--- src/rtl/px_spi_pkg.sv ---
// Shared types and helpers for the px_spi_master SPI master.
// Holds the FSM state encoding, SPI mode constants and width helpers.
package px_spi_pkg;

    typedef enum logic [1:0] {
        IDLE  = 2'd0,
        SETUP = 2'd1,
        SHIFT = 2'd2,
        HOLD  = 2'd3
    } state_e;

    localparam logic [1:0] MODE0 = 2'b00;
    localparam logic [1:0] MODE1 = 2'b01;
    localparam logic [1:0] MODE2 = 2'b10;
    localparam logic [1:0] MODE3 = 2'b11;

    function automatic int clog2(input int unsigned v);
        int r;
        r = 0;
        while ((64'd1 << r) < 64'(v)) begin
            r = r + 1;
        end
        return r;
    endfunction

    // Index width for a one-hot select; a single slave still needs one bit.
    function automatic int cs_w(input int unsigned n);
        return (clog2(n) < 1) ? 1 : clog2(n);
    endfunction

endpackage

--- src/rtl/px_spi_clkgen.sv ---
// Half-period tick generator: one-cycle tick every (div+1) clocks while enabled.
// The divider value is reloaded when enable rises, so each transfer uses its own div.
module px_spi_clkgen
    import px_spi_pkg::*;
#(
    parameter int unsigned DIV_W = 8
) (
    input  logic             clk,
    input  logic             rst,
    input  logic             en,
    input  logic [DIV_W-1:0] div,
    output logic             tick
);

    logic [DIV_W-1:0] cnt_q;
    logic [DIV_W-1:0] cnt_d;
    logic [DIV_W-1:0] cnt_eff_s;
    logic             en_q;

    // Next count and tick; the first enabled cycle counts from div directly.
    always_comb begin
        cnt_eff_s = (en && !en_q) ? div : cnt_q;
        tick      = 1'b0;
        cnt_d     = cnt_q;
        if (en) begin
            tick  = (cnt_eff_s == {DIV_W{1'b0}});
            cnt_d = tick ? div : (cnt_eff_s - DIV_W'(1));
        end else begin
            cnt_d = cnt_q;
        end
    end

    // Counter and enable-history registers.
    always_ff @(posedge clk) begin
        if (rst) begin
            cnt_q <= {DIV_W{1'b0}};
            en_q  <= 1'b0;
        end else begin
            cnt_q <= cnt_d;
            en_q  <= en;
        end
    end

endmodule

--- src/rtl/px_spi_master.sv ---
// Parametrised SPI master, all four CPOL/CPHA modes, programmable SCK divider.
// Optional LSB-first support is built when PX_SPI_LSB_FIRST_EN is defined.
module px_spi_master
    import px_spi_pkg::*;
#(
    parameter int unsigned DATA_W = 8,
    parameter int unsigned DIV_W  = 8,
    parameter int unsigned NCS    = 1
) (
    input  logic                   clk,
    input  logic                   rst,
    input  logic                   start,
    input  logic [DATA_W-1:0]      tx_data,
    input  logic [1:0]             mode,
    input  logic [DIV_W-1:0]       div,
    input  logic [cs_w(NCS)-1:0]   cs_sel,
`ifdef PX_SPI_LSB_FIRST_EN
    input  logic                   lsb_first,
`endif
    output logic                   busy,
    output logic                   done,
    output logic [DATA_W-1:0]      rx_data,
    output logic [1:0]             mode_out,
    output logic                   sck,
    output logic                   mosi,
    input  logic                   miso,
    output logic [NCS-1:0]         cs_n
);

    localparam int unsigned CS_W = cs_w(NCS);
    localparam int unsigned BC_W = clog2(DATA_W + 1);
    localparam logic [CS_W:0] NCS_L = (CS_W + 1)'(NCS);

    state_e            state_q, state_d;
    logic [1:0]        mode_q, mode_d;
    logic [DIV_W-1:0]  div_q, div_d;
    logic              lsb_q, lsb_d;
    logic [DATA_W-1:0] tx_sr_q, tx_sr_d;
    logic [DATA_W-1:0] rx_sr_q, rx_sr_d;
    logic [BC_W-1:0]   bit_cnt_q, bit_cnt_d;
    logic              even_q, even_d;
    logic              sck_q, sck_d;
    logic              mosi_q, mosi_d;
    logic [NCS-1:0]    cs_n_q, cs_n_d;
    logic              busy_q, busy_d;
    logic              done_q, done_d;
    logic [DATA_W-1:0] rx_data_q, rx_data_d;

    logic lsb_in_s;
    logic tick_s;
    logic clk_en_s;
    logic cs_ok_s;
    logic sample_s;
    logic last_s;

`ifdef PX_SPI_LSB_FIRST_EN
    assign lsb_in_s = lsb_first;
`else
    assign lsb_in_s = 1'b0;
`endif

    function automatic logic out_bit(input logic [DATA_W-1:0] w, input logic lsb);
        return lsb ? w[0] : w[DATA_W-1];
    endfunction

    function automatic logic [DATA_W-1:0] shift_out(input logic [DATA_W-1:0] w, input logic lsb);
        return lsb ? {1'b0, w[DATA_W-1:1]} : {w[DATA_W-2:0], 1'b0};
    endfunction

    assign clk_en_s = (state_q != IDLE);

    px_spi_clkgen #(
        .DIV_W (DIV_W)
    ) u_clkgen (
        .clk  (clk),
        .rst  (rst),
        .en   (clk_en_s),
        .div  (div_q),
        .tick (tick_s)
    );

    // Next-state logic; even_q marks that the next SCK edge is an even-numbered one.
    always_comb begin
        state_d   = state_q;
        mode_d    = mode_q;
        div_d     = div_q;
        lsb_d     = lsb_q;
        tx_sr_d   = tx_sr_q;
        rx_sr_d   = rx_sr_q;
        bit_cnt_d = bit_cnt_q;
        even_d    = even_q;
        sck_d     = sck_q;
        mosi_d    = mosi_q;
        cs_n_d    = cs_n_q;
        busy_d    = busy_q;
        done_d    = 1'b0;
        rx_data_d = rx_data_q;
        cs_ok_s   = ({1'b0, cs_sel} < NCS_L);
        sample_s  = (even_q == mode_q[0]);
        last_s    = even_q && (bit_cnt_q == (mode_q[0] ? BC_W'(1) : BC_W'(0)));

        case (state_q)
            IDLE: begin
                sck_d = mode_q[1];
                if (start && cs_ok_s) begin
                    state_d   = SETUP;
                    mode_d    = mode;
                    div_d     = div;
                    lsb_d     = lsb_in_s;
                    busy_d    = 1'b1;
                    sck_d     = mode[1];
                    bit_cnt_d = BC_W'(DATA_W);
                    even_d    = 1'b0;
                    rx_sr_d   = {DATA_W{1'b0}};
                    for (int unsigned i = 0; i < NCS; i++) begin
                        cs_n_d[i] = (32'(cs_sel) != i);
                    end
                    // CPHA=0 needs the first bit on MOSI before the first (sampling) edge.
                    if (!mode[0]) begin
                        mosi_d  = out_bit(tx_data, lsb_in_s);
                        tx_sr_d = shift_out(tx_data, lsb_in_s);
                    end else begin
                        tx_sr_d = tx_data;
                    end
                end else begin
                    state_d = IDLE;
                end
            end
            SETUP: begin
                if (tick_s) begin
                    state_d = SHIFT;
                end else begin
                    state_d = SETUP;
                end
            end
            SHIFT: begin
                if (tick_s) begin
                    sck_d  = ~sck_q;
                    even_d = ~even_q;
                    if (sample_s) begin
                        rx_sr_d   = lsb_q ? {miso, rx_sr_q[DATA_W-1:1]} : {rx_sr_q[DATA_W-2:0], miso};
                        bit_cnt_d = bit_cnt_q - BC_W'(1);
                    end else begin
                        mosi_d  = out_bit(tx_sr_q, lsb_q);
                        tx_sr_d = shift_out(tx_sr_q, lsb_q);
                    end
                    if (last_s) begin
                        state_d = HOLD;
                    end else begin
                        state_d = SHIFT;
                    end
                end else begin
                    state_d = SHIFT;
                end
            end
            HOLD: begin
                if (tick_s) begin
                    state_d   = IDLE;
                    cs_n_d    = {NCS{1'b1}};
                    rx_data_d = rx_sr_q;
                    done_d    = 1'b1;
                    busy_d    = 1'b0;
                end else begin
                    state_d = HOLD;
                end
            end
            default: begin
                state_d = IDLE;
            end
        endcase
    end

    // State and output registers.
    always_ff @(posedge clk) begin
        if (rst) begin
            state_q   <= IDLE;
            mode_q    <= MODE0;
            div_q     <= {DIV_W{1'b0}};
            lsb_q     <= 1'b0;
            tx_sr_q   <= {DATA_W{1'b0}};
            rx_sr_q   <= {DATA_W{1'b0}};
            bit_cnt_q <= {BC_W{1'b0}};
            even_q    <= 1'b0;
            sck_q     <= 1'b0;
            mosi_q    <= 1'b0;
            cs_n_q    <= {NCS{1'b1}};
            busy_q    <= 1'b0;
            done_q    <= 1'b0;
            rx_data_q <= {DATA_W{1'b0}};
        end else begin
            state_q   <= state_d;
            mode_q    <= mode_d;
            div_q     <= div_d;
            lsb_q     <= lsb_d;
            tx_sr_q   <= tx_sr_d;
            rx_sr_q   <= rx_sr_d;
            bit_cnt_q <= bit_cnt_d;
            even_q    <= even_d;
            sck_q     <= sck_d;
            mosi_q    <= mosi_d;
            cs_n_q    <= cs_n_d;
            busy_q    <= busy_d;
            done_q    <= done_d;
            rx_data_q <= rx_data_d;
        end
    end

    assign busy     = busy_q;
    assign done     = done_q;
    assign rx_data  = rx_data_q;
    assign mode_out = mode_q;
    assign sck      = sck_q;
    assign mosi     = mosi_q;
    assign cs_n     = cs_n_q;

endmodule

--- config.mk ---
export PLATFORM = asap7
export DESIGN_NAME = px_spi_master
export DESIGN_NICKNAME = d
export VERILOG_FILES = /design/src/rtl/px_spi_pkg.sv /design/src/rtl/px_spi_clkgen.sv /design/src/rtl/px_spi_master.sv
export SDC_FILE = /design/constraint.sdc
export NUM_CORES = 1
export LEC_CHECK = 0
export BUFFER_PORTS_ARGS = -buffer_cell BUFx4_ASAP7_75t_R
export CORE_MARGIN = 0.75
export CORE_UTILIZATION = 40
export CORNER = BC
export CTS_BUF_LIST = BUFx8_ASAP7_75t_R
export CTS_CLUSTER_DIAMETER = 15
export DETAILED_ROUTE_END_ITERATION = 10
export GPL_ROUTABILITY_DRIVEN = 0
export PLACE_DENSITY_LB_ADDON = 0.08
export SLEW_MARGIN = 5
export SYNTH_ARGS = -nofsm -noshare
export SYNTH_HDL_FRONTEND = slang
export SYNTH_HIERARCHICAL = 1
export SYNTH_MINIMUM_KEEP_SIZE = 0
export SYNTH_SLANG_ARGS = --single-unit
--- constraint.sdc ---
# times in ps, capacitances in fF
create_clock -name clk -period 380 [get_ports clk]
set_input_delay 19 -clock clk [delete_from_list [all_inputs] [get_ports clk]]
set_output_delay 19 -clock clk [all_outputs]
set_load 5 [all_outputs]
--- asap7_excerpts/config.mk ---
# Excerpt of asap7/config.mk
# A value set with ?= is a default, which the design's own settings replace.
export DONT_USE_CELLS          = *x1p*_ASAP7* *xp*_ASAP7*
export DONT_USE_CELLS          += SDF* ICG*
export PLACE_DENSITY ?= 0.60
export MIN_ROUTING_LAYER       ?= M2
export MIN_CLK_ROUTING_LAYER   ?= M4
export MAX_ROUTING_LAYER       ?= M7
--- asap7_excerpts/tech.lef ---
# Excerpt of asap7/lef/asap7_tech_1x_201209.lef
LAYER M2
  TYPE ROUTING ;
  DIRECTION HORIZONTAL ;
  WIDTH 0.018 ;
  PITCH 0.045 0.036 ;
END M2
LAYER M3
  TYPE ROUTING ;
  DIRECTION VERTICAL ;
  PITCH 0.036 ;
  WIDTH 0.018 ;
END M3
LAYER M4
  TYPE ROUTING ;
  DIRECTION HORIZONTAL ;
  PITCH 0.048 ;
  WIDTH 0.024 ;
END M4
LAYER M5
  TYPE ROUTING ;
  DIRECTION VERTICAL ;
  PITCH 0.048 ;
  WIDTH 0.024 ;
END M5
LAYER M6
  TYPE ROUTING ;
  DIRECTION HORIZONTAL ;
  PITCH 0.064 ;
  WIDTH 0.032 ;
END M6
LAYER M7
  TYPE ROUTING ;
  DIRECTION VERTICAL ;
  PITCH 0.064 ;
  WIDTH 0.032 ;
  TYPE ROUTING ;
  DIRECTION VERTICAL ;
END M7
# Excerpt of asap7/lef/asap7sc7p5t_28_R_1x_220121a.lef
SITE asap7sc7p5t
  CLASS CORE ;
  SIZE 0.054 BY 0.270 ;
END asap7sc7p5t
--- asap7_excerpts/setRC.tcl ---
# Excerpt of asap7/setRC.tcl
# Resistance in kohm and capacitance in fF, per um of wire. Final timing uses extracted values instead.
set_layer_rc -layer M2 -resistance 4.62311E-02 -capacitance 1.84542E-01
set_layer_rc -layer M3 -resistance 3.63251E-02 -capacitance 1.53955E-01
set_layer_rc -layer M4 -resistance 2.03083E-02 -capacitance 1.89434E-01
set_layer_rc -layer M5 -resistance 1.93005E-02 -capacitance 1.71593E-01
set_layer_rc -layer M6 -resistance 1.18619E-02 -capacitance 1.76146E-01
set_layer_rc -layer M7 -resistance 1.25311E-02 -capacitance 1.47030E-01
set_wire_rc -signal -resistance 3.23151E-02 -capacitance 1.73323E-01
set_wire_rc -clock -resistance 5.13971E-02 -capacitance 1.44549E-01
--- asap7_excerpts/cells.lib ---
/* Parts of the Liberty data used for synthesis and timing (excerpt, values as in the source). It
   holds, for a selection of cell families, the type with the most total area after synthesis of the
   first run. It also covers part of the worst setup path after layout of the first run. Delay
   tables are given for some arcs of that path. Where several tables fit an arc's edges, the slowest
   sets its delay; tables that set no delay on this path are left out. Further tables are examples,
   with their first few index points only. All files have the units and conditions of the first.
   Other cells, attributes and tables are omitted. */
/* asap7/lib/NLDM/asap7sc7p5t_AO_RVT_FF_nldm_211120.lib.gz */
library (asap7sc7p5t_AO_RVT_FF_nldm_211120) {
  delay_model : table_lookup;
  capacitive_load_unit (1,ff);
  leakage_power_unit : "1pW";
  time_unit : "1ps";
  voltage_unit : "1V";
  input_threshold_pct_fall : 50;
  input_threshold_pct_rise : 50;
  nom_temperature : 0;
  nom_voltage : 0.77;
  output_threshold_pct_fall : 50;
  output_threshold_pct_rise : 50;
  slew_lower_threshold_pct_fall : 10;
  slew_lower_threshold_pct_rise : 10;
  slew_upper_threshold_pct_fall : 90;
  slew_upper_threshold_pct_rise : 90;
  operating_conditions (PVT_0P77V_0C) {
    process : 1;
    temperature : 0;
    voltage : 0.77;
  }
  lu_table_template (delay_template_7x7_x1) {
    variable_1 : input_net_transition;
    variable_2 : total_output_net_capacitance;
  }
  cell (AO21x1_ASAP7_75t_R) {
    area : 0.08748;
    pin (Y) {
      direction : output;
      function : "(A1 * A2) + (B)";
      timing () {
        related_pin : "B";
        timing_sense : positive_unate;
        timing_type : combinational;
        when : "(!A1 * A2)";
        cell_fall (delay_template_7x7_x1) {
          index_1 ("5, 10, 20, 40, 80, 160, 320");
          index_2 ("0.72, 1.44, 2.88, 5.76, 11.52, 23.04, 46.08");
          values ( \
            "14.9859, 17.1689, 20.9613, 27.8794, 41.2786, 67.9014, 121.083", \
            "16.1007, 18.2854, 22.0666, 28.9953, 42.4014, 69.0261, 122.209", \
            "18.1893, 20.3957, 24.1997, 31.1317, 44.5267, 71.1549, 124.335", \
            "21.4145, 23.7052, 27.5874, 34.5734, 48.0512, 74.688, 127.859", \
            "26.231, 28.6314, 32.6428, 39.769, 53.2913, 80.0352, 133.199", \
            "33.7709, 36.3984, 40.5847, 47.8101, 61.3779, 88.0961, 141.433", \
            "45.2899, 48.1824, 52.787, 60.49, 74.245, 101.124, 154.347" \
          );
        }
      }
    }
    pin (A1) {
      direction : input;
      capacitance : 0.620008;
    }
    pin (A2) {
      direction : input;
      capacitance : 0.634173;
    }
    pin (B) {
      direction : input;
      capacitance : 0.634463;
    }
  }
}
/* asap7/lib/NLDM/asap7sc7p5t_INVBUF_RVT_FF_nldm_220122.lib.gz */
library (asap7sc7p5t_INVBUF_RVT_FF_nldm_211120) {
  cell (INVx1_ASAP7_75t_R) {
    area : 0.04374;
    leakage_power () {
      value : 32.6162;
    }
    pin (Y) {
      direction : output;
      function : "!A";
    }
    pin (A) {
      direction : input;
      capacitance : 0.683716;
    }
  }
}
/* asap7/lib/NLDM/asap7sc7p5t_OA_RVT_FF_nldm_211120.lib.gz */
library (asap7sc7p5t_OA_RVT_FF_nldm_211120) {
  cell (OA211x2_ASAP7_75t_R) {
    area : 0.11664;
    leakage_power () {
      value : 109.87;
    }
    pin (Y) {
      direction : output;
      function : "(A1 * B * C) + (A2 * B * C)";
    }
    pin (A1) {
      direction : input;
      capacitance : 0.541166;
    }
    pin (A2) {
      direction : input;
      capacitance : 0.570419;
    }
    pin (B) {
      direction : input;
      capacitance : 0.437017;
    }
    pin (C) {
      direction : input;
      capacitance : 0.447261;
    }
  }
}
/* asap7/lib/NLDM/asap7sc7p5t_SIMPLE_RVT_FF_nldm_211120.lib.gz */
library (asap7sc7p5t_SIMPLE_RVT_FF_nldm_250407) {
  lu_table_template (delay_template_7x7) {
    variable_1 : input_net_transition;
    variable_2 : total_output_net_capacitance;
  }
  cell (NAND2x1_ASAP7_75t_R) {
    area : 0.08748;
    cell_leakage_power : 73.0228;
    leakage_power () {
      value : 73.0228;
    }
    pin (Y) {
      direction : output;
      function : "(!A) + (!B)";
    }
    pin (A) {
      direction : input;
      capacitance : 1.07898;
    }
    pin (B) {
      direction : input;
      capacitance : 1.08055;
    }
  }
  cell (NOR2x1_ASAP7_75t_R) {
    area : 0.08748;
    pin (Y) {
      direction : output;
      function : "(!A * !B)";
      timing () {
        related_pin : "B";
        timing_sense : negative_unate;
        timing_type : combinational;
        cell_rise (delay_template_7x7) {
          index_1 ("5, 10, 20, 40, 80, 160, 320");
          index_2 ("0.72, 1.44, 2.88, 5.76, 11.52, 23.04, 46.08");
          values ( \
            "5.97304, 7.93538, 11.7201, 19.1487, 33.8854, 63.3077, 122.093", \
            "7.35075, 9.4301, 13.2457, 20.7021, 35.4657, 64.9064, 123.721", \
            "9.11875, 11.9025, 16.3684, 23.8618, 38.6546, 68.128, 126.977", \
            "11.4874, 15.1058, 20.9371, 30.0901, 45.1159, 74.5354, 133.43", \
            "14.5919, 19.3293, 27.0275, 39.0425, 57.5385, 87.6138, 146.398", \
            "18.7822, 24.9336, 34.8863, 50.7146, 75.1764, 112.421, 172.605", \
            "24.3169, 32.3296, 45.2711, 65.9873, 98.0907, 147.468, 222.148" \
          );
        }
      }
    }
    pin (A) {
      direction : input;
      capacitance : 1.08944;
    }
    pin (B) {
      direction : input;
      capacitance : 1.10419;
    }
  }
}
/* asap7/lib/NLDM/asap7sc7p5t_SEQ_RVT_FF_nldm_220123.lib */
library (asap7sc7p5t_SEQ_RVT_FF_nldm_220123) {
  power_lut_template (passive_power_template_7x1) {
    variable_1 : input_transition_time;
  }
  cell (DFFHQNx1_ASAP7_75t_R) {
    area : 0.2916;
    leakage_power () {
      value : 150.698;
    }
    pin (QN) {
      direction : output;
      function : "IQN";
    }
    pin (CLK) {
      direction : input;
      capacitance : 0.52201;
      internal_power () {
        when : "(!D * !QN)";
        fall_power (passive_power_template_7x1) {
          index_1 ("5, 10, 20");
          values ( \
            "0.729938, 0.724046, 0.718802" \
          );
        }
      }
    }
    pin (D) {
      direction : input;
      capacitance : 0.62135;
    }
    ff (IQN,IQNN) {
      clocked_on : "CLK";
      next_state : "!D";
    }
  }
}
; ---- Use of the excerpt's cells after synthesis of the first run
[synth_cell_usage]
columns = lib_cell, count, total_area_um2
row1 = DFFHQNx1, 55, 16.038
row2 = OA211x2, 31, 3.616
row3 = NAND2x1, 23, 2.012
row4 = INVx1, 43, 1.881
row5 = AO21x1, 17, 1.487
row6 = NOR2x1, 11, 0.962
row7 = other types (30), 146, 16.140
row8 = total, 326, 42.136

; ---- Slew, load and delay along the final worst setup path of the first run
; With extracted wires. A load is pins plus wire; the timer also models wire resistance, so a delay can differ from the table's value at that load.
[layout_launch]
kind = reg2reg
launch_clock_arrival_ps = 37.9
[layout_arcs]
columns = lib_cell, pins, edge_in_out, wire_delay_in_ps, input_slew_ps, load_fF, cell_delay_ps
row1 = DFFHQNx1, CLK -> QN, rise -> rise, 0.0, 15.5, 2.98, 45.8
row2 = NAND2x2, B -> Y, rise -> fall, 0.2, 26.7, 9.21, 18.8
row3 = BUFx3, A -> Y, fall -> fall, 0.9, 28.9, 8.98, 25.2
row4 = AND3x1, A -> Y, fall -> fall, 2.1, 21.0, 0.78, 14.6
row5 = AO21x1, B -> Y, fall -> fall, 0.1, 7.4, 4.24, 24.4
row6 = AO211x2, B -> Y, fall -> fall, 0.6, 25.9, 3.07, 23.9
row7 = OR4x2, D -> Y, fall -> fall, 0.2, 12.4, 4.17, 38.3
row8 = NOR2x1, B -> Y, fall -> rise, 0.4, 20.0, 5.33, 22.4
row9 = INVx1, A -> Y, rise -> fall, 0.8, 37.9, 1.53, 13.0
row10 = OR3x1, C -> Y, fall -> fall, 0.1, 16.3, 1.88, 25.5
row11 = AO21x1, A2 -> Y, fall -> fall, 0.2, 14.7, 15.41, 49.9
row12 = OR4x1, A -> Y, fall -> fall, 1.8, 84.6, 0.68, 38.1
row13 = AND3x2, C -> Y, fall -> fall, 0.0, 10.9, 0.70, 14.0
[layout_capture]
arrival_ps = 399.0
required_time_ps = 417.7
slack_ps = 18.7

==> out/metrics.yaml, run 1 <==
design_area_um2: 47.7
dp_hpwl_um: 540
r2r-start: "state_q[1]$_SDFF_PP0_"
critical_path_class: "flop to flop"
cp-start-kind: "flop"
grt_pass1_vias: 2717
min_path_cells: 3
drt-total-wl_um: 739
grtUsageTotal: 0.0678
reg2reg_depth: 12
drive_gt1_frac: 0.389
start_util: 0.413
wl_m4_um: 48
required_ps: 418
grt_max_degree: 36
fmax_ghz: 2.77
fin_setup_tns_ps: 0
htree_num_levels: 2
hold_start: "rst"
io_buffer_count: 37
ys_ff_latch: 55
drc_errors: 0
cts_tree: "done"
vias: 2837
critical_path_arrival_ps: 399
placedCellCount: 422
firstDrtPassIters: 3
crit_slowest_cell: "AO21x1"
syn_area_um2: 42.1
hold_viol_final: 0
cts_buffer_depth: 2
syn_area_per_cell_um2: 0.129
fin_skew_ps: 3.85
setup_viol: 0
synth_cell_types: 36
die_h_um: 11.8
cp-end-kind: "flop"
synthCells: 326
grt_pass1_wl_um: 1240
tightest_slew_ps: 99.6
ys_seq_area_frac: 0.381
slew_viol_final: 0
dpl_cell_area_um2: 46.4
fin_cells: 431
period_share: 0.951
power_density_nw_per_um2: 11100
path_max_fanout: 17
ys_warn_count: 33
viasPerCell: 6.58
dr.first_iter.drc_count: 83
m2_length_um: 329
root_buffer: "BUFx8"
max_cap_violations: 0
hold_path.class: "input pin to flop"
holdWs_ps: 5.90
dieWidth_um: 11.8
max-vdd-ir-drop_uv: 3370
numCtsBuffers: 5
power.leakage_nw: 30.1
clkLatencyLatePin_ps: 40
area_delta_synth_final_pct: 13.2
crit_path_frequent_cell: "AO21x1"
grt.overflow.total: 0
core_um2: 102
nets: 379
boundaryPins: 38
status: "complete, no violations"
relSlewSlack: 0.689
num_rows: 37
syn_nets: 349
num_antenna_cells: 0
rrSetupSlack_ps: 19
period_minus_slack_ps: 361
rsz0062_at_grt: "no"
ant_nets: 0
wl_m3_um: 343
path_cells: "NAND2x2, BUFx3, AND3x1, AO21x1, AO211x2, OR4x2, NOR2x1, INVx1, OR3x1, AO21x1, OR4x1, AND3x2"
clk_pin_slew_ps: 16
die_area_um2: 138
clock_sinks: 55
worst_hold_path.endpoint: "busy$_SDFFE_PP0P_"
avgRoutedWirePerCell_um: 1.71
r2r-end: "mosi$_SDFFE_PP0P_"
max_stage_delay_ps: 50
worst max-delay path by stage:
stage	from	end	slack, ps	cells after the start
6_report	state_q[1]$_SDFF_PP0_	mosi$_SDFFE_PP0P_	19	12
5_1_grt	state_q[1]$_SDFF_PP0_	mosi$_SDFFE_PP0P_	10	12
4_1_cts	state_q[1]$_SDFF_PP0_	mosi$_SDFFE_PP0P_	21	12
3_5_place_dp	state_q[1]$_SDFF_PP0_	mosi$_SDFFE_PP0P_	20	12
3_3_place_gp	state_q[1]$_SDFF_PP0_	mosi$_SDFFE_PP0P_	26	12
2_1_floorplan	state_q[1]$_SDFF_PP0_	mosi$_SDFFE_PP0P_	53	16
worst max-delay path, delay by kind of cell, from the launching register on:
family          cells  cell delay [ps]
buf+inv             2               38
simple gates        7              172
flops               1               46
compound gates      3               98
kinds of logic (layout without fill, tap and decap cells):
group	after synthesis	count (layout)	share of synthesized area
and+or+nand+nor	98	98	0.213
DFF	55	55	0.381
AOI/OAI and AO/OA	102	102	0.285
xor gates and xnor gates	7	7	0.0266
buffers and inverters	64	95	0.0948
synth_stat cells:
library cell	n	area (µm²)
AND2x2	18	1.57
AND3x1	13	1.14
AND3x2	1	0.102
AND4x1	5	0.510
AND5x1	1	0.117
AO211x2	1	0.233
AO21x1	17	1.49
AO21x2	2	0.204
AO32x1	4	0.467
AOI211x1	1	0.175
AOI21x1	11	1.28
BUFx12f	1	0.262
BUFx2	11	0.802
BUFx3	1	0.0875
BUFx4f	1	0.117
BUFx6f	5	0.729
DFFHQNx1	55	16.0
INVx1	43	1.88
INVx2	2	0.117
NAND2x1	23	2.01
NAND2x2	2	0.292
NAND3x1	1	0.160
NOR2x1	11	0.962
OA211x2	31	3.62
OA21x2	11	1.12
OA22x2	1	0.146
OA31x2	1	0.219
OAI21x1	5	0.583
OAI22x1	17	2.48
OR2x2	11	0.962
OR3x1	8	0.700
OR4x1	2	0.204
OR4x2	1	0.117
OR5x1	1	0.117
XNOR2x2	6	0.962
XOR2x2	1	0.160
layout make-up:
type                       instances  area (µm²)
clock buffer                       5       0.875
clock inverter                     3       0.335
fill                             553        54.3
inverter                          45        2.00
multi-input combinational        207        22.1
sequential                        55        16.0
tap                               74        2.16
timing repair buffer              42        4.20
registers in the layout, indices dropped and copies added (netlist names):
register	flops
bit_cnt_q	4
busy	1
cs_n	1
div_q	8
done	1
even_q	1
mode_out	2
mosi	1
rx_data	8
rx_sr_q	8
sck	1
state_q	2
tx_sr_q	8
u_clkgen/cnt_q	8
u_clkgen/en_q	1
cell usage in the layout (no fill, tap or decap), types with 2 or more instances in the layout:
cell	n
OR4x1	2
OA211x2	31
XNOR2x2	6
OAI22x1	17
BUFx4	37
NAND2x2	2
BUFx3	4
INVx2	2
OR3x1	8
INVx1	43
OR2x2	11
AND3x1	13
NAND2x1	23
BUFx8	5
AND4x1	5
NOR2x1	11
DFFHQNx1	55
OA21x2	11
AO21x2	2
AND2x2	18
OAI21x1	5
AO21x1	17
AO32x1	4
AOI21x1	11
timing repair:
item,in CTS,in global routing
setup buffers,0,0
hold endpoints to repair,2,0
hold buffers,1,0
resized for setup,0,0
stage by stage:
| stage | utilization | worst slack (ps) | power, mW |
|---|---|---|---|
| floorplan | - | 53.4 | 0.370 |
| CTS | 0.468 | 21.3 | 0.533 |
| detailed placement | 0.455 | 19.7 | 0.387 |
| global route | 0.468 | 10.4 | 0.545 |
| global placement | 0.455 | 25.6 | 0.387 |
| finish | 0.468 | 18.7 | 0.531 |
routing by layer:
metal / GRT usage / vias up / part of all wire
M6: 0 / 0 / 0
M7: 0 / - / 0
M2: 0.167 / 1510 / 0.45
M4: 0.0196 / 23 / 0.065
M1: - / 1180 / -
M5: 0.0185 / 0 / 0.023
M3: 0.127 / 124 / 0.46
power breakdown:
| part | switching, mW | leakage [nW] | internal (mW) |
|---|---|---|---|
| Combinational | 0.0670 | 20.1 | 0.0690 |
| Sequential | 0.00866 | 8.97 | 0.235 |
| Clock | 0.0841 | 1.04 | 0.0672 |
| Total | 0.160 | 30.1 | 0.371 |
(Power assumes the default switching activity.)
==> run 2: changes to the inputs <==
REMOVE_ABC_BUFFERS = 1   (was unset)
==> run 2 against run 1 <==
  * Die area unchanged
  * Hold slack improved by 1.4 ps
  * Clock skew down 0.63 ps
  * Via count down 1.3%
  * Largest cell class unchanged
==> out/metrics.yaml, run 2 (synthesis results as in run 1) <==
grt_pass1_vias: 2727
use_m2: 0.168
tightest_slew_ps: 99.8
cts_buffer_depth: 2
wl_m3_um: 348
cp-end-kind: "flop"
drive_gt1_frac: 0.387
dr.first_iter.drc_count: 95
reg2reg_depth: 12
r2r-end: "mosi$_SDFFE_PP0P_"
m4_usage: 0.0196
dp_hpwl_um: 537
drc_errors: 0
max_cap_violations: 0
die_area_um2: 138
ant_nets: 0
startpoint: "state_q[1]$_SDFF_PP0_"
vias: 2800
cts_tree: "done"
rsz0062_at_grt: "no"
clk_pin_slew_ps: 16
busiest_layer: "M2"
cp-start-kind: "flop"
status: "complete, no violations"
numCtsBuffers: 5
grtUsagem3: 0.131
slew_viol_final: 0
max-vdd-ir-drop_uv: 2950
htree_num_levels: 2
boundaryPins: 38
hold_path.class: "input pin to flop"
grtUsageTotal: 0.0690
num_rows: 37
grt_max_degree: 35
wl_m4_um: 43
dieWidth_um: 11.8
area_delta_synth_final_pct: 13.5
cp-endpoint: "mosi$_SDFFE_PP0P_"
io_buffer_count: 37
relSlewSlack: 0.688
fillers: 558
fmax_ghz: 2.82
m2_length_um: 327
firstDrtPassIters: 4
period_minus_slack_ps: 354
grt.overflow.total: 0
nets: 379
start_util: 0.413
clock_sinks: 55
critical_path_arrival_ps: 391
power_density_nw_per_um2: 10900
power.leakage_nw: 29.9
cts_setup_buffers: 0
pre_cts_slack_ps: 25.4
fin_setup_tns_ps: 0
fin_cells: 431
setup_viol: 0
hold_viol_final: 0
rrSetupSlack_ps: 26
die_h_um: 11.8
design_area_um2: 47.8
avgRoutedWirePerCell_um: 1.71
fin_skew_ps: 3.22
finalWorstSetupSlack_ps: 25.7
critical_path_class: "flop to flop"
path_max_fanout: 17
core_um2: 102
drt-total-wl_um: 735
r2r-start: "state_q[1]$_SDFF_PP0_"
mostFrequentLayoutCells: "DFFHQNx1 (55), INVx1 (44), BUFx4 (37), OA211x2 (31), NAND2x1 (23)"
grt_pass1_wl_um: 1240
viasPerCell: 6.50
root_buffer: "BUFx8"
num_antenna_cells: 0
period_share: 0.932
clkLatencyLatePin_ps: 39
dpl_cell_area_um2: 46.4
required_ps: 417
final_common_cell: "DFFHQNx1"
placedCellCount: 422
-- run 2: cell types whose count changed in the layout (fill, tap and decap cells not counted) --
cell | before | now
INVx3 | 0 | 1
INVx4 | 1 | 0
INVx1 | 43 | 44
INVx5 | 1 | 0
INVx8 | 1 | 0
CKINVDCx5p33 | 0 | 1
-- run 2: layout make-up --
type	instances	area (µm²)	share of cell area
multi-input cells	207	22.1	0.462
flip-flops and latches	55	16.0	0.335
repair buffers	42	4.20	0.0878
well taps	74	2.16	0.0451
inverters	45	2.00	0.0418
clock buffers	5	0.875	0.0183
clock inverters	3	0.437	0.00915
-- run 2: where the power goes --
| group | switching, mW | total (mW) | internal (mW) |
|---|---|---|---|
| clock | 0.0763 | 0.141 | 0.0646 |
| sequential | 0.00877 | 0.244 | 0.235 |
| combinational | 0.0662 | 0.135 | 0.0689 |
-- run 2: critical path: stages (launching register included) --
cell and delay, ps:
DFFHQNx1 46, NAND2x2 11, BUFx3 27, AND3x1 16, AO21x1 24, AO211x2 24, OR4x2 38, NOR2x1 22
INVx1 13, OR3x1 25, AO21x1 50, OR4x1 38, AND3x2 14
-- run 2: how the worst min path moves through the flow --
| stage | start | to | cells after the start |
|---|---|---|---|
| final | rst | even_q$_SDFFE_PP0P_ | 3 |
| after global routing | rst | busy$_SDFFE_PP0P_ | 3 |
| after CTS | rst | busy$_SDFFE_PP0P_ | 3 |
| after detailed placement | rx_data[1]$_SDFFE_PP0P_ | rx_data[1]$_SDFFE_PP0P_ | 1 |
| after global placement | rx_data[0]$_SDFFE_PP0P_ | rx_data[0]$_SDFFE_PP0P_ | 1 |
| after floorplan | rst | busy$_SDFFE_PP0P_ | 1 |
-- run 2: repair_timing --
action / in CTS / in global routing
gates resized for setup: 0 / 0
hold endpoints to repair: 2 / 0
hold buffers: 1 / 0
-- run 2: per-stage QoR --
stage	hold slack [ps]	power, mW	utilization
floorplan	14.0	0.361	-
global placement	35.3	0.386	0.455
detailed placement	35.6	0.387	0.455
CTS	6.86	0.523	0.469
global route	7.45	0.536	0.469
finish	7.32	0.520	0.469
-- run 2: metal layers --
layer	part of all wire	up-vias
M2	0.44	1486
M4	0.059	24
M3	0.47	110
M5	0.020	0
M7	0	-
M1	-	1180
M6	0	0
==> run 3: changes to the inputs <==
CTS_CLUSTER_SIZE = 16   (was unset)
RECOVER_POWER = 100   (was unset)
==> run 3 against run 2 <==
  * Core utilization barely moved
  * Sequential cell count did not move
  * Die area did not move
  * Fmax rose by 0.23%
  * Critical path type unchanged
  * Critical endpoint unchanged
  * Largest power group unchanged
==> out/metrics.yaml, run 3 (synthesis results as in run 1) <==
multiInputGateArea_um2: 22.1
grt_pass1_wl_um: 1240
drive_gt1_frac: 0.387
max_stage_delay_ps: 50
relSlewSlack: 0.688
htree_num_levels: 2
fin_skew_ps: 3.23
num_antenna_cells: 0
path_max_fanout: 17
period_share: 0.930
root_buffer: "BUFx8"
finalWorstSetupSlack_ps: 26.5
crit_family: "simple AND/OR/NAND/NOR gates"
numCtsBuffers: 5
critical_path_class: "flop to flop"
max-vdd-ir-drop_uv: 2950
drc_errors: 0
viasPerCell: 6.49
crit_path_frequent_cell: "AO21x1"
area_delta_synth_final_pct: 13.4
drt-total-wl_um: 732
setup_viol: 0
hold_path.class: "input pin to flop"
crit_slowest_cell: "AO21x1"
clkLatencyLatePin_ps: 39
io_buffer_count: 37
dp_hpwl_um: 537
rsz0062_at_grt: "no"
status: "complete, no violations"
avgRoutedWirePerCell_um: 1.70
vias: 2796
power.leakage_nw: 29.9
dieWidth_um: 11.8
nets: 379
fin_setup_tns_ps: 0
path_buf_inv: 2
slew_viol_final: 0
fillers: 559
power_density_nw_per_um2: 10900
max_cap_violations: 0
cts_buffer_depth: 2
mostFrequentLayoutCells: "DFFHQNx1 (55), INVx1 (44), BUFx4 (37), OA211x2 (31), NAND2x1 (23)"
die_area_um2: 138
pre_cts_slack_ps: 25.4
ant_nets: 0
period_minus_slack_ps: 353
hold_viol_final: 0
grt_max_degree: 35
dr.first_iter.drc_count: 115
tightest_slew_ps: 99.9
cp-end-kind: "flop"
seq_area_um2: 16.0
boundaryPins: 38
cp-start-kind: "flop"
grt.overflow.total: 0
core_um2: 102
clock_sinks: 55
critical_path_arrival_ps: 390
path_cells: "NAND2x2, BUFx3, AND3x1, AO21x1, AO211x2, OR4x2, NOR2x1, INVx1, OR3x1, AO21x1, OR4x1, AND3x2"
final_common_cell: "DFFHQNx1"
num_rows: 37
cts_tree: "done"
fmax_ghz: 2.83
required_ps: 416
start_util: 0.413
grt_pass1_vias: 2727
grtUsageTotal: 0.0690
clk_pin_slew_ps: 16
firstDrtPassIters: 4
die_h_um: 11.8
rrSetupSlack_ps: 27
## run 3: cell count changes in the layout (fill, tap and decap cells not counted)
| cell | before | now |
|---|---|---|
| BUFx2 | 1 | 2 |
| BUFx3 | 4 | 3 |
## run 3: cell type report
| type | instances | area share |
|---|---|---|
| Multi-Input combinational cell | 207 | 0.462 |
| Sequential cell | 55 | 0.336 |
| Timing Repair Buffer | 42 | 0.0876 |
| Tap cell | 74 | 0.0451 |
| Inverter | 45 | 0.0418 |
| Clock buffer | 5 | 0.0183 |
| Clock inverter | 3 | 0.00915 |
## run 3: through the flow
stage               hold WS, ps  std cells   util  power, mW  area, µm²
floorplan                  14.0        307      -      0.361       40.1
global placement           35.3        422  0.455      0.386       46.4
detailed placement         35.6        422  0.455      0.387       46.4
CTS                        6.86        431  0.469      0.523       47.8
global route               7.45        431  0.469      0.535       47.8
finish                     7.32        431  0.469      0.520       47.8
## run 3: what timing repair did
action / in CTS / in global routing
hold buffers: 1 / 0
endpoints found under the hold margin: 2 / 0
setup buffers: 0 / 0
gates resized for setup: 0 / 0
## run 3: routing by layer
layer	vias up	global-route usage	wire length [µm]
M1	1180	-	-
M2	1479	0.168	325
M3	113	0.131	347
M4	24	0.0196	43
M5	0	0.0182	15
M6	0	0	0
M7	-	0	0
## run 3: worst reg2reg max path, stage delays in order, from the launching register on
cell      delay, ps
DFFHQNx1         46
NAND2x2          11
BUFx3            27
AND3x1           17
AO21x1           24
AO211x2          24
OR4x2            38
NOR2x1           23
INVx1            13
OR3x1            25
AO21x1           50
OR4x1            40
AND3x2           14
## run 3: worst paths after layout
path                             endpoint  depth (start not counted)                    start
hold reg to reg   rx_data[7]$_SDFFE_PP0P_                          1  rx_data[7]$_SDFFE_PP0P_
setup / recovery        mosi$_SDFFE_PP0P_                         12    state_q[1]$_SDFF_PP0_
hold / removal        even_q$_SDFFE_PP0P_                          3                      rst
setup reg to reg        mosi$_SDFFE_PP0P_                         12    state_q[1]$_SDFF_PP0_
## run 3: power by group
part / leakage, nW / switching [mW] / total, mW / internal [mW]
clock: 0.920 / 0.0762 / 0.141 / 0.0646
combinational: 20.0 / 0.0662 / 0.135 / 0.0688
sequential: 8.97 / 0.00875 / 0.244 / 0.235
